## config.mk

```make
export PLATFORM = asap7
export DESIGN_NAME = float_to_int_scheduler
export DESIGN_NICKNAME = d
export VERILOG_FILES = /design/src/rtl/float_to_int_scheduler.sv
export SDC_FILE = /design/constraint.sdc
export NUM_CORES = 1
export LEC_CHECK = 0
export ABC_AREA = 1
export BUFFER_PORTS_ARGS = -buffer_cell BUFx2_ASAP7_75t_R
export CAP_MARGIN = 20
export CORE_UTILIZATION = 30
export CORNER = TC
export DETAILED_ROUTE_END_ITERATION = 12
export HOLD_SLACK_MARGIN = 6.0
export PLACE_DENSITY = 0.6
export SYNTH_ARGS = -nofsm -noshare
export SYNTH_HDL_FRONTEND = slang
export SYNTH_SLANG_ARGS = --single-unit
```

## constraint.sdc

```tcl
# times in ps, capacitances in fF
create_clock -name clk -period 660 [get_ports clk]
set_input_delay 33 -clock clk [delete_from_list [all_inputs] [get_ports clk]]
set_output_delay 33 -clock clk [all_outputs]
set_load 2 [all_outputs]
```

## src/rtl/float_to_int_scheduler.sv

```systemverilog
// Round-robin front end that shares one combinational float32->int8 converter between two requesters.
// Latency: response valid CVT_LAT+1 cycles after the request handshake; one request per CVT_LAT+2 cycles at best.
// Backpressure: requests are refused while busy; the response is held until rsp_ready, which stalls the whole block.
// Optional build macro FTI_SATURATE_EN: saturate the captured result on overflow/underflow.
module float_to_int_scheduler #(
  // Cycles the converter output needs to settle after cvt_float changes (1..15).
  parameter int CVT_LAT = 1
) (
  input  logic        clk,
  input  logic        reset_n,
  input  logic [1:0]  req_valid,
  input  logic [31:0] req_float0,
  input  logic [31:0] req_float1,
  output logic [1:0]  req_ready,
  output logic [31:0] cvt_float,
  input  logic [7:0]  cvt_int,
  input  logic        cvt_ovf,
  input  logic        cvt_unf,
  output logic        rsp_valid,
  input  logic        rsp_ready,
  output logic        rsp_id,
  output logic [7:0]  rsp_int,
  output logic        rsp_ovf,
  output logic        rsp_unf,
  output logic        busy
);

  typedef enum logic [1:0] {
    S_IDLE = 2'd0,
    S_WAIT = 2'd1,
    S_RESP = 2'd2
  } state_t;

  // Settle counter is 4 bits wide, which covers the full CVT_LAT range.
  localparam logic [3:0] CNT_INIT = 4'(CVT_LAT);

  state_t      state_q, state_d;
  logic        last_q, last_d;
  logic [3:0]  cnt_q, cnt_d;
  logic [31:0] cvt_float_q, cvt_float_d;
  logic        rsp_id_q, rsp_id_d;
  logic [7:0]  rsp_int_q, rsp_int_d;
  logic        rsp_ovf_q, rsp_ovf_d;
  logic        rsp_unf_q, rsp_unf_d;

  logic        grant_vld;
  logic        grant_id;
  logic [7:0]  cap_int;

  // Round-robin pick: a lone requester wins; on a tie the one not served last wins.
  always_comb begin
    grant_vld = |req_valid;
    grant_id  = 1'b0;
    if (req_valid == 2'b11) begin
      grant_id = ~last_q;
    end else begin
      grant_id = req_valid[1];
    end
  end

`ifdef FTI_SATURATE_EN
  // Clamp the converter result using the sign of the operand still held on cvt_float.
  always_comb begin
    cap_int = cvt_int;
    if (cvt_ovf) begin
      cap_int = cvt_float_q[31] ? 8'h80 : 8'h7F;
    end else if (cvt_unf) begin
      cap_int = 8'h00;
    end
  end
`else
  // Converter result passes through unmodified.
  always_comb begin
    cap_int = cvt_int;
  end
`endif

  // Next-state and handshake logic; every register holds unless a transition touches it.
  always_comb begin
    state_d     = state_q;
    last_d      = last_q;
    cnt_d       = cnt_q;
    cvt_float_d = cvt_float_q;
    rsp_id_d    = rsp_id_q;
    rsp_int_d   = rsp_int_q;
    rsp_ovf_d   = rsp_ovf_q;
    rsp_unf_d   = rsp_unf_q;
    req_ready   = 2'b00;

    case (state_q)
      S_IDLE: begin
        if (grant_vld) begin
          // The granted requester is valid by construction, so ready implies a handshake.
          req_ready   = grant_id ? 2'b10 : 2'b01;
          cvt_float_d = grant_id ? req_float1 : req_float0;
          rsp_id_d    = grant_id;
          last_d      = grant_id;
          cnt_d       = CNT_INIT;
          state_d     = S_WAIT;
        end
      end
      S_WAIT: begin
        cnt_d = cnt_q - 4'd1;
        if (cnt_q == 4'd1) begin
          rsp_int_d = cap_int;
          rsp_ovf_d = cvt_ovf;
          rsp_unf_d = cvt_unf;
          state_d   = S_RESP;
        end
      end
      S_RESP: begin
        if (rsp_ready) begin
          state_d = S_IDLE;
        end
      end
      default: begin
        state_d = S_IDLE;
      end
    endcase
  end

  // State and datapath registers with synchronous active-low reset.
  always_ff @(posedge clk) begin
    if (!reset_n) begin
      state_q     <= S_IDLE;
      last_q      <= 1'b1;
      cnt_q       <= 4'd0;
      cvt_float_q <= 32'd0;
      rsp_id_q    <= 1'b0;
      rsp_int_q   <= 8'd0;
      rsp_ovf_q   <= 1'b0;
      rsp_unf_q   <= 1'b0;
    end else begin
      state_q     <= state_d;
      last_q      <= last_d;
      cnt_q       <= cnt_d;
      cvt_float_q <= cvt_float_d;
      rsp_id_q    <= rsp_id_d;
      rsp_int_q   <= rsp_int_d;
      rsp_ovf_q   <= rsp_ovf_d;
      rsp_unf_q   <= rsp_unf_d;
    end
  end

  assign cvt_float = cvt_float_q;
  assign rsp_valid = (state_q == S_RESP);
  assign rsp_id    = rsp_id_q;
  assign rsp_int   = rsp_int_q;
  assign rsp_ovf   = rsp_ovf_q;
  assign rsp_unf   = rsp_unf_q;
  assign busy      = (state_q != S_IDLE);

endmodule

```

==> reports/qor.csv, run 1 <==
metric,value,unit
fp.dieArea,192.2,um^2
ctsHtreeMaxLevel,2,
drt-wirelength-per-cell,1.566,um
arrival,460,ps
ioPinCount,126,
critPathSlowestCell,INVx3,
fin_cells,611,
async_flop_share,0,
p_int,0.1651,mW
ys_seq_elements,50,
pwr-share-comb,0.401,
drv_slew,0,
grt_usage,0.06265,
drive_above_1_share,0.4019,
n_fill_cell,710,
cp.required,707,ps
path_buf_inv,2,
nets,604,
yosysSeqAreaShare,0.3452,
syn-num-nets,439,
cpLargestDelayFamily,buffers and inverters,
place_ws,248.6,ps
critical_path_peak_fanout,38,
overflow,0,
cts-buffers-inserted,5,
worst_slack,247.3,ps
synth.area.top_cells,"DFFHQNx1 (35%), AOI21x1 (19%), OAI21x1 (13%)",
hold_viol_final,0,
fin_tns_setup,0,ps
rows,43,
yosysUniqueCellTypes,20,
final_antenna_net_count,0,
crit_top_cell,AOI21x1,
grt_pass1_vias,3609,
synth_area,42.24,um^2
swShare,0.3573,
p_leak,44.47,nW
power_frac_seq,0.427,
ir_drop,1179,uV
hp-class,input port to flop,
outcome,"finished, final reports clean",
max-slew-margin-rel,0.3053,
timing.final.crit_period,412.7,ps
clock-root-buffer,BUFx4,
fin_crit_sh,0.6253,
rsz0062_at_grt,false,
synth_warnings,1,
port_buffers,125,
grt_pass1_wl,1579,um
clock_power_share,0.172,
area_growth,33.73,%
placed_cells,551,
syn_inst,360,
clock_path_buffers,2,
viasPerCell,5.534,
maxCapViolations,0,
core,137.3,um^2
max_freq,2423,MHz
cts_sinks,50,
place_area,51.96,um^2
slowest_delay,119,ps
routed-wl-m3,420,um
fin_skew,2.854,ps
gp_congestion,0.5412,
drtPass1Iterations,4,
p_total,0.2570,mW
setup_viol,0,
dp_hpwl,697.3,um
drc,0,
start_util,0.3076,
die_width,13.87,um
end_kind,flop,
drt_wl_total,957,um
r2r_setup_slack,247,ps
grt_max_degree,39,
diodes,0,
cts.clk_slew.worst_paths,27,ps
cts_tree,built,
critical_path_class,flop to flop,
synth_top_flop_cell,DFFHQNx1,
routed-via-count,3381,
ctsResizeCount,0,
clkLatencyLatePin,58,ps
die_y,13.87,um
m4_length,94,um
yosysTopAreaCellShare,0.3452,
critPathLaunchType,flop,
drtIter0Drc,52,
powerDensity,4550,mW/mm^2
netSwitchingPower,0.09183,mW
synth.largest_area_cell,DFFHQNx1,
fin_area,56.48,um^2
path_cells,"NAND2x2, NOR2x2, INVx3, AOI21x1, AOI21x1, BUFx2",
m2_length,382,um
syn_area_per_cell,0.1173,um^2
worstMarginPinSlew,222.3,ps
==> registers in the layout, indices dropped and copies added, names as in the netlist <==
| register | count |
|---|---|
| cnt_q | 4 |
| cvt_float | 32 |
| last_q | 1 |
| rsp_id | 1 |
| rsp_int | 8 |
| rsp_ovf | 1 |
| rsp_unf | 1 |
| state_q | 2 |
==> final timing paths <==
check / cells after the start / from / to
min: 4 / cvt_int[4] / rsp_int[4]
min reg2reg: 2 / rsp_ovf / rsp_ovf
max reg2reg: 6 / state_q[1] / cvt_float[31]
max: 6 / state_q[1] / cvt_float[31]
==> cell type report <==
cell class,count,area (um^2),area share
multi-input cells,210,22.09,0.3911
flip-flops and latches,50,14.58,0.2581
repair buffers,180,13.15,0.2328
inverters,78,3.499,0.06195
well taps,86,2.508,0.04440
clock buffers,7,0.6561,0.01162
==> routing by layer <==
| layer | track usage | share of wire | up-vias |
|---|---|---|---|
| M1 | - | - | 1428 |
| M4 | 0.02729 | 0.098 | 71 |
| M2 | 0.1379 | 0.40 | 1704 |
| M7 | 0 | 0 | - |
| M3 | 0.1157 | 0.44 | 178 |
| M6 | 0 | 0 | 0 |
| M5 | 0.02804 | 0.063 | 0 |
==> stage by stage <==
step	utilization	hold WS, ps
finish	0.4114	11.79
global route	0.4114	9.309
CTS	0.4114	10.26
detailed placement	0.3785	59.90
global placement	0.3785	59.51
floorplan	-	40.03
==> power groups by stage <==
| stage | combinational (mW) | clock, mW | sequential [mW] |
|---|---|---|---|
| 2_1_floorplan | 0.0730 | 0 | 0.113 |
| 3_3_place_gp | 0.0946 | 0 | 0.114 |
| 3_5_place_dp | 0.0951 | 0 | 0.114 |
| 4_1_cts | 0.104 | 0.0457 | 0.110 |
| 5_1_grt | 0.109 | 0.0482 | 0.110 |
| 6_report | 0.103 | 0.0441 | 0.110 |
==> worst reg2reg max path, delay by kind of cell, from the launching register on <==
| family | cells | stage delay, ps |
|---|---|---|
| compound gates | 2 | 57 |
| buf+inv | 2 | 147 |
| flops | 1 | 80 |
| simple gates | 2 | 119 |
==> synthesized netlist by cell type, types with 3 or more instances <==
master and n:
INVx1 73, AOI21x1 67, DFFHQNx1 50, OAI21x1 46, NAND2x1 41, NOR2x1 33, AND2x2 12, BUFx3 9
BUFx2 8, BUFx6f 4, INVx2 4, NAND2x2 3, OA21x2 3
==> layout by cell type (no fill, tap or decap), drive strengths merged <==
cell type    n
OR3          1
AOI21       67
AO21         1
OAI21       46
OA21         3
NAND3        1
AND2        12
NAND2       44
INV         78
NOR3         1
DFFHQN      50
BUF        187
NOR2        34
==> cells by family (layout without fill, tap and decap cells) <==
group           count (synthesis)  after routing  synth area share
compound gates                117            117            0.3214
buf+inv                       100            265            0.1319
simple gates                   93             93            0.2016
flops                          50             50            0.3452
==> what timing repair did <==
item / CTS / global route
endpoints found under the hold margin: 32 / 0
setup buffers: 0 / 0
setup endpoints to repair: 0 / 0
hold buffers: 53 / 0
No activity file was read; power rests on OpenSTA's default activity.
==> inputs of run 2 (changes only) <==
--- a/config.mk
+++ b/config.mk
@@ -12,7 +12,7 @@
 export CORNER = TC
 export DETAILED_ROUTE_END_ITERATION = 12
 export HOLD_SLACK_MARGIN = 6.0
-export PLACE_DENSITY = 0.6
+export PLACE_DENSITY = 0.62
 export SYNTH_ARGS = -nofsm -noshare
 export SYNTH_HDL_FRONTEND = slang
 export SYNTH_SLANG_ARGS = --single-unit
==> constraint.sdc (replaced) <==
# times in ps, capacitances in fF
create_clock -name clk -period 370 [get_ports clk]
set_input_delay 18.5 -clock clk [delete_from_list [all_inputs] [get_ports clk]]
set_output_delay 18.5 -clock clk [all_outputs]
set_load 2 [all_outputs]
==> run 2 against run 1 <==
  * Register-to-register slack got worse by 190 ps
  * Power increased by 86%
  * Final cell count increased by 13%
  * Design area grew 10%
  * Hold slack gained 2.0 ps
  * Sequential cell count stayed put
  * Die area unchanged
  * Setup slack got worse by 220 ps
  * Critical path depth is the same
  * Clock power is 86% higher
  * Wire length rose by 7.8%
  * Core utilization is 4.2 points higher
  * Largest cell class unchanged
  * Highest routed layer unchanged
==> reports/qor.csv, run 2 (same netlist as run 1, synthesis figures left out) <==
metric,value,unit,change
diodes,0,,unchanged
largest_reg_flops,32,,unchanged
grt_pass1_wl,1694,um,+7.3%
die_y,13.87,um,unchanged
r2r_setup_slack,56,ps,-192 ps
arrival,325,ps,-135 ps
cts_sinks,50,,unchanged
hold_viol_final,0,,unchanged
cts_tree,built,,
area_growth,47.39,%,
max-slew-margin-rel,0.4306,,+0.1253
critical_path_class,flop to primary output,,
max_freq,2910,MHz,
outcome,"finished, final reports clean",,
grt_usage,0.06667,,+0.004020
grt_pass1_vias,3916,,+8.5%
m2_length,394,um,+3.1%
critPathLaunchType,flop,,
dp_hpwl,710.7,um,+1.9%
rr_worst_depth,6,,unchanged
routed-via-count,3766,,+11%
p_leak,50.30,nW,+13%
maxCapViolations,0,,unchanged
setup_viol,0,,unchanged
overflow,0,,unchanged
gp_congestion,0.5570,,+2.9%
drc,0,,unchanged
cts.clk_slew.worst_paths,28,ps,+2 ps
ctsResizeCount,0,,unchanged
place_area,52.20,um^2,+0.45%
drt-wirelength-per-cell,1.498,um,-4.4%
rr_startpoint,state_q[1],,
end_kind,primary output,,
fin_crit_sh,0.9289,,
nets,681,,+13%
drive_above_1_share,0.4793,,+0.07737
drv_slew,0,,unchanged
fin_skew,3.897,ps,+1.043 ps
rsz0062_at_grt,false,,
rows,43,,unchanged
fin_tns_setup,0,ps,unchanged
hold_depth,5,,+1
powerDensity,7681,mW/mm^2,+69%
grt_max_degree,37,,-5.1%
fp.dieArea,192.2,um^2,unchanged
start_util,0.3076,,unchanged
cp.required,352,ps,-356 ps
clock_path_buffers,2,,unchanged
drtPass1Iterations,3,,-1
worstHoldStart,cvt_int[7],,
ir_drop,2086,uV,+77%
worstMarginPinSlew,182.2,ps,-40.10 ps
final_common_cell,BUFx2,,
cts-buffers-inserted,5,,unchanged
ioPinCount,126,,unchanged
clock-root-buffer,BUFx4,,
core,137.3,um^2,unchanged
drtIter0Drc,36,,-31%
hp-class,input port to flop,,
die_width,13.87,um,unchanged
m4_length,99,um,+5.3%
critical_path_peak_fanout,28,,-26%
worst_hold_path.endpoint,rsp_int[7],,
routed-wl-m3,479,um,+14%
timing.final.crit_period,343.7,ps,
r2r_end,cvt_float[12],,
fin_area,62.26,um^2,+10%
clkLatencyLatePin,58,ps,about the same
viasPerCell,5.466,,-1.2%
final_antenna_net_count,0,,unchanged
mostFrequentLayoutCells,"BUFx2 (255), INVx1 (73), AOI21x1 (67)",,
drt_wl_total,1032,um,+7.8%
ctsHtreeMaxLevel,2,,unchanged
port_buffers,125,,unchanged
[run 2: changes by cell type in the layout (fill, tap and decap cells not counted)]
cell | previous run | this run
BUFx2 | 180 | 255
BUFx6f | 0 | 1
BUFx3 | 2 | 3
INVx3 | 1 | 2
[run 2: worst max path at each step]
stage,slack [ps],endpoint,startpoint,depth (start not counted)
floorplan,149,cvt_float[11],state_q[1],6
global placement,82,cvt_float[4],state_q[1],5
detailed placement,75,cvt_float[13],state_q[1],5
CTS,25,req_ready[1],state_q[1],6
global route,12,req_ready[1],state_q[1],6
finish,26,req_ready[1],state_q[1],6
[run 2: per-stage QoR]
stage	std cells	power, mW	setup slack [ps]	hold slack [ps]	utilization
global placement	553	0.3719	81.65	45.47	0.3802
floorplan	360	0.3322	148.8	25.53	-
global route	689	0.4970	12.03	12.66	0.4534
CTS	674	0.4787	25.06	-3.430	0.4455
detailed placement	553	0.3730	75.22	46.10	0.3802
finish	689	0.4782	26.30	13.76	0.4534
[run 2: worst max-delay path: stages (launching register included)]
cell and delay [ps]:
DFFHQNx1 81, NAND2x2 29, NOR2x2 39, BUFx6f 48, NAND2x2 27, INVx2 11
BUFx2 23
[run 2: what timing repair did]
action                     in CTS  in global routing
hold buffers                  113                 15
hold endpoints to repair       43                 15
setup buffers                   0                  0
setup endpoints to repair       0                  0
[run 2: per-layer routing]
layer,share of wire,GRT usage,vias up
M1,-,-,1583
M2,0.38,0.1393,1913
M3,0.46,0.1298,203
M4,0.096,0.03016,67
M5,0.057,0.02804,0
M6,0,0,0
M7,0,0,-
[run 2: layout make-up]
type	count	area [um^2]
Clock inverter	1	0.07290
Inverter	78	3.499
Sequential cell	50	14.58
Clock buffer	7	0.6561
Fill cell	665	75.04
Tap cell	86	2.508
Timing Repair Buffer	257	18.85
Multi-Input combinational cell	210	22.09
[run 2: power breakdown]
| group | total (mW) | internal [mW] | switching [mW] |
|---|---|---|---|
| clock | 0.0821 | 0.0311 | 0.0510 |
| combinational | 0.200 | 0.0882 | 0.112 |
| sequential | 0.196 | 0.188 | 0.00817 |
| total | 0.478 | 0.307 | 0.171 |
==> inputs of run 3 (changes only) <==
--- a/config.mk
+++ b/config.mk
@@ -8,6 +8,7 @@
 export ABC_AREA = 1
 export BUFFER_PORTS_ARGS = -buffer_cell BUFx2_ASAP7_75t_R
 export CAP_MARGIN = 20
+export CORE_ASPECT_RATIO = 0.8
 export CORE_UTILIZATION = 30
 export CORNER = TC
 export DETAILED_ROUTE_END_ITERATION = 12
==> run 3 against run 2 <==
  * Fmax increased by 4.4%
  * Combinational power about the same
  * Hold slack got worse by 0.98 ps
  * First-iteration DRC count increased by 33%
  * Largest power group unchanged
==> reports/qor.csv, run 3 (same netlist as run 1, synthesis figures left out) <==
metric,value,unit,change
end_kind,primary output,,
fp.dieArea,192.6,um^2,+0.16%
clock_power_share,0.177,,+0.005
ir_drop,1907,uV,-8.5%
nets,680,,-0.15%
die_width,15.27,um,+10%
hp-class,input port to flop,,
drive_above_1_share,0.4784,,-0.0008650
cts_tree,built,,
die_y,12.61,um,-9.0%
cts_setup_buffers,0,,unchanged
fin_tns_setup,0,ps,unchanged
mostFrequentLayoutCells,"BUFx2 (253), INVx1 (73), AOI21x1 (67)",,
fin_cells,680,,-1.3%
cts_sinks,50,,unchanged
area_growth,46.74,%,
routed-wl-m3,467,um,-2.5%
port_buffers,125,,unchanged
power_frac_seq,0.407,,-0.003
drc,0,,unchanged
rows,39,,-9.3%
powerDensity,7763,mW/mm^2,+1.1%
ctsHtreeMaxLevel,2,,unchanged
drtIter0Drc,48,,+33%
cts.clk_slew.worst_paths,29,ps,about the same
critical_path_class,flop to primary output,,
core,139.3,um^2,+1.5%
diodes,0,,unchanged
fin_crit_sh,0.8898,,-0.03910
clock-root-buffer,BUFx4,,
max_freq,3037,MHz,+4.4%
clkLatencyLatePin,59,ps,about the same
ioPinCount,126,,unchanged
placed_cells,544,,-1.6%
top_layer,M5,,
p_total,0.4812,mW,+0.62%
grt_usage,0.06582,,-0.0008525
swShare,0.3609,,+0.002965
largest_reg_flops,32,,unchanged
maxCapViolations,0,,unchanged
arrival,311,ps,-14 ps
grt_pass1_wl,1672,um,-1.3%
grt_max_degree,38,,+2.7%
rsz0062_at_grt,false,,
p_int,0.3075,mW,+0.16%
worstMarginPinSlew,177.8,ps,-4.377 ps
r2r_setup_slack,90,ps,+35 ps
drtPass1Iterations,2,,-1
setup_viol,0,,unchanged
final_common_cell,BUFx2,,
worstHoldStart,cvt_int[2],,
overflow,0,,unchanged
fin_skew,3.488,ps,-0.4088 ps
hold_viol_final,0,,unchanged
drv_slew,0,,unchanged
drt_wl_total,1031,um,about the same
max-slew-margin-rel,0.4443,,+0.01368
grt_pass1_vias,3738,,-4.5%
pwr-share-comb,0.416,,-0.003
timing.final.crit_period,329.2,ps,-14.47 ps
cp.required,352,ps,about the same
viasPerCell,5.575,,+2.0%
gp_congestion,0.5425,,-2.6%
rr_startpoint,state_q[0],,
start_util,0.3032,,-0.004443
cts-buffers-inserted,5,,unchanged
startpoint,state_q[1],,
final_antenna_net_count,0,,unchanged
n_fill_cell,701,,+5.4%
m4_length,113,um,+14%
netSwitchingPower,0.1737,mW,+1.5%
drt-wirelength-per-cell,1.516,um,+1.2%
dp_hpwl,705.8,um,-0.69%
holdWs,12.77,ps,-0.9848 ps
m2_length,396,um,+0.51%
critPathLaunchType,flop,,
routed-via-count,3791,,+0.66%
critical_path_peak_fanout,37,,+32%
outcome,"finished, final reports clean",,
clock_path_buffers,2,,unchanged
p_leak,50.20,nW,-0.21%
==> run 3: changes by cell type in the layout (fill, tap and decap cells not counted), sizes merged <==
cell,previous run,this run
INV,79,80
BUF,264,262
==> run 3: cell type report <==
| class | count | area (um^2) | share of cell area |
|---|---|---|---|
| Inverter | 78 | 3.499 | 0.05646 |
| Tap cell | 78 | 2.274 | 0.03670 |
| Sequential cell | 50 | 14.58 | 0.2352 |
| Multi-Input combinational cell | 210 | 22.09 | 0.3564 |
| Timing Repair Buffer | 256 | 18.76 | 0.3028 |
| Clock buffer | 6 | 0.6269 | 0.01012 |
| Clock inverter | 2 | 0.1458 | 0.002352 |
==> run 3: power by group through the flow <==
stage | sequential (mW) | clock, mW | combinational (mW)
floorplan | 0.202 | 0 | 0.130
global placement | 0.203 | 0 | 0.170
detailed placement | 0.203 | 0 | 0.170
CTS | 0.196 | 0.0886 | 0.198
global route | 0.197 | 0.0921 | 0.211
finish | 0.196 | 0.0852 | 0.200
==> run 3: worst paths after layout <==
path | cells after the start | to
max reg2reg | 6 | rsp_int[3]
max | 6 | req_ready[1]
min reg2reg | 2 | rsp_ovf
min | 5 | rsp_int[2]
==> run 3: metrics by stage <==
| step | instance area, um^2 | util | worst slack [ps] |
|---|---|---|---|
| 2_1_floorplan | 42.24 | - | 148.8 |
| 4_1_cts | 60.74 | 0.4360 | 46.28 |
| 3_3_place_gp | 51.88 | 0.3724 | 103.0 |
| 5_1_grt | 61.98 | 0.4449 | 34.15 |
| 6_report | 61.98 | 0.4449 | 40.77 |
| 3_5_place_dp | 51.88 | 0.3724 | 97.60 |
==> run 3: what timing repair did <==
| item | 4_1_cts | 5_1_grt |
|---|---|---|
| hold buffers | 111 | 17 |
| endpoints found under the hold margin | 43 | 17 |
| resized for setup | 0 | 0 |
==> run 3: routing by layer <==
metal / global-route usage / vias to the layer above
M1: - / 1581
M2: 0.1449 / 1926
M3: 0.1224 / 211
M4: 0.03428 / 73
M5: 0.02293 / 0
M6: 0 / 0
M7: 0 / -
==> run 3: critical path, stage by stage (launching register included) <==
cell and delay, ps:
DFFHQNx1 81, NAND2x2 29, NOR2x2 19, BUFx6f 41
NAND2x2 32, INVx2 11, BUFx2 23
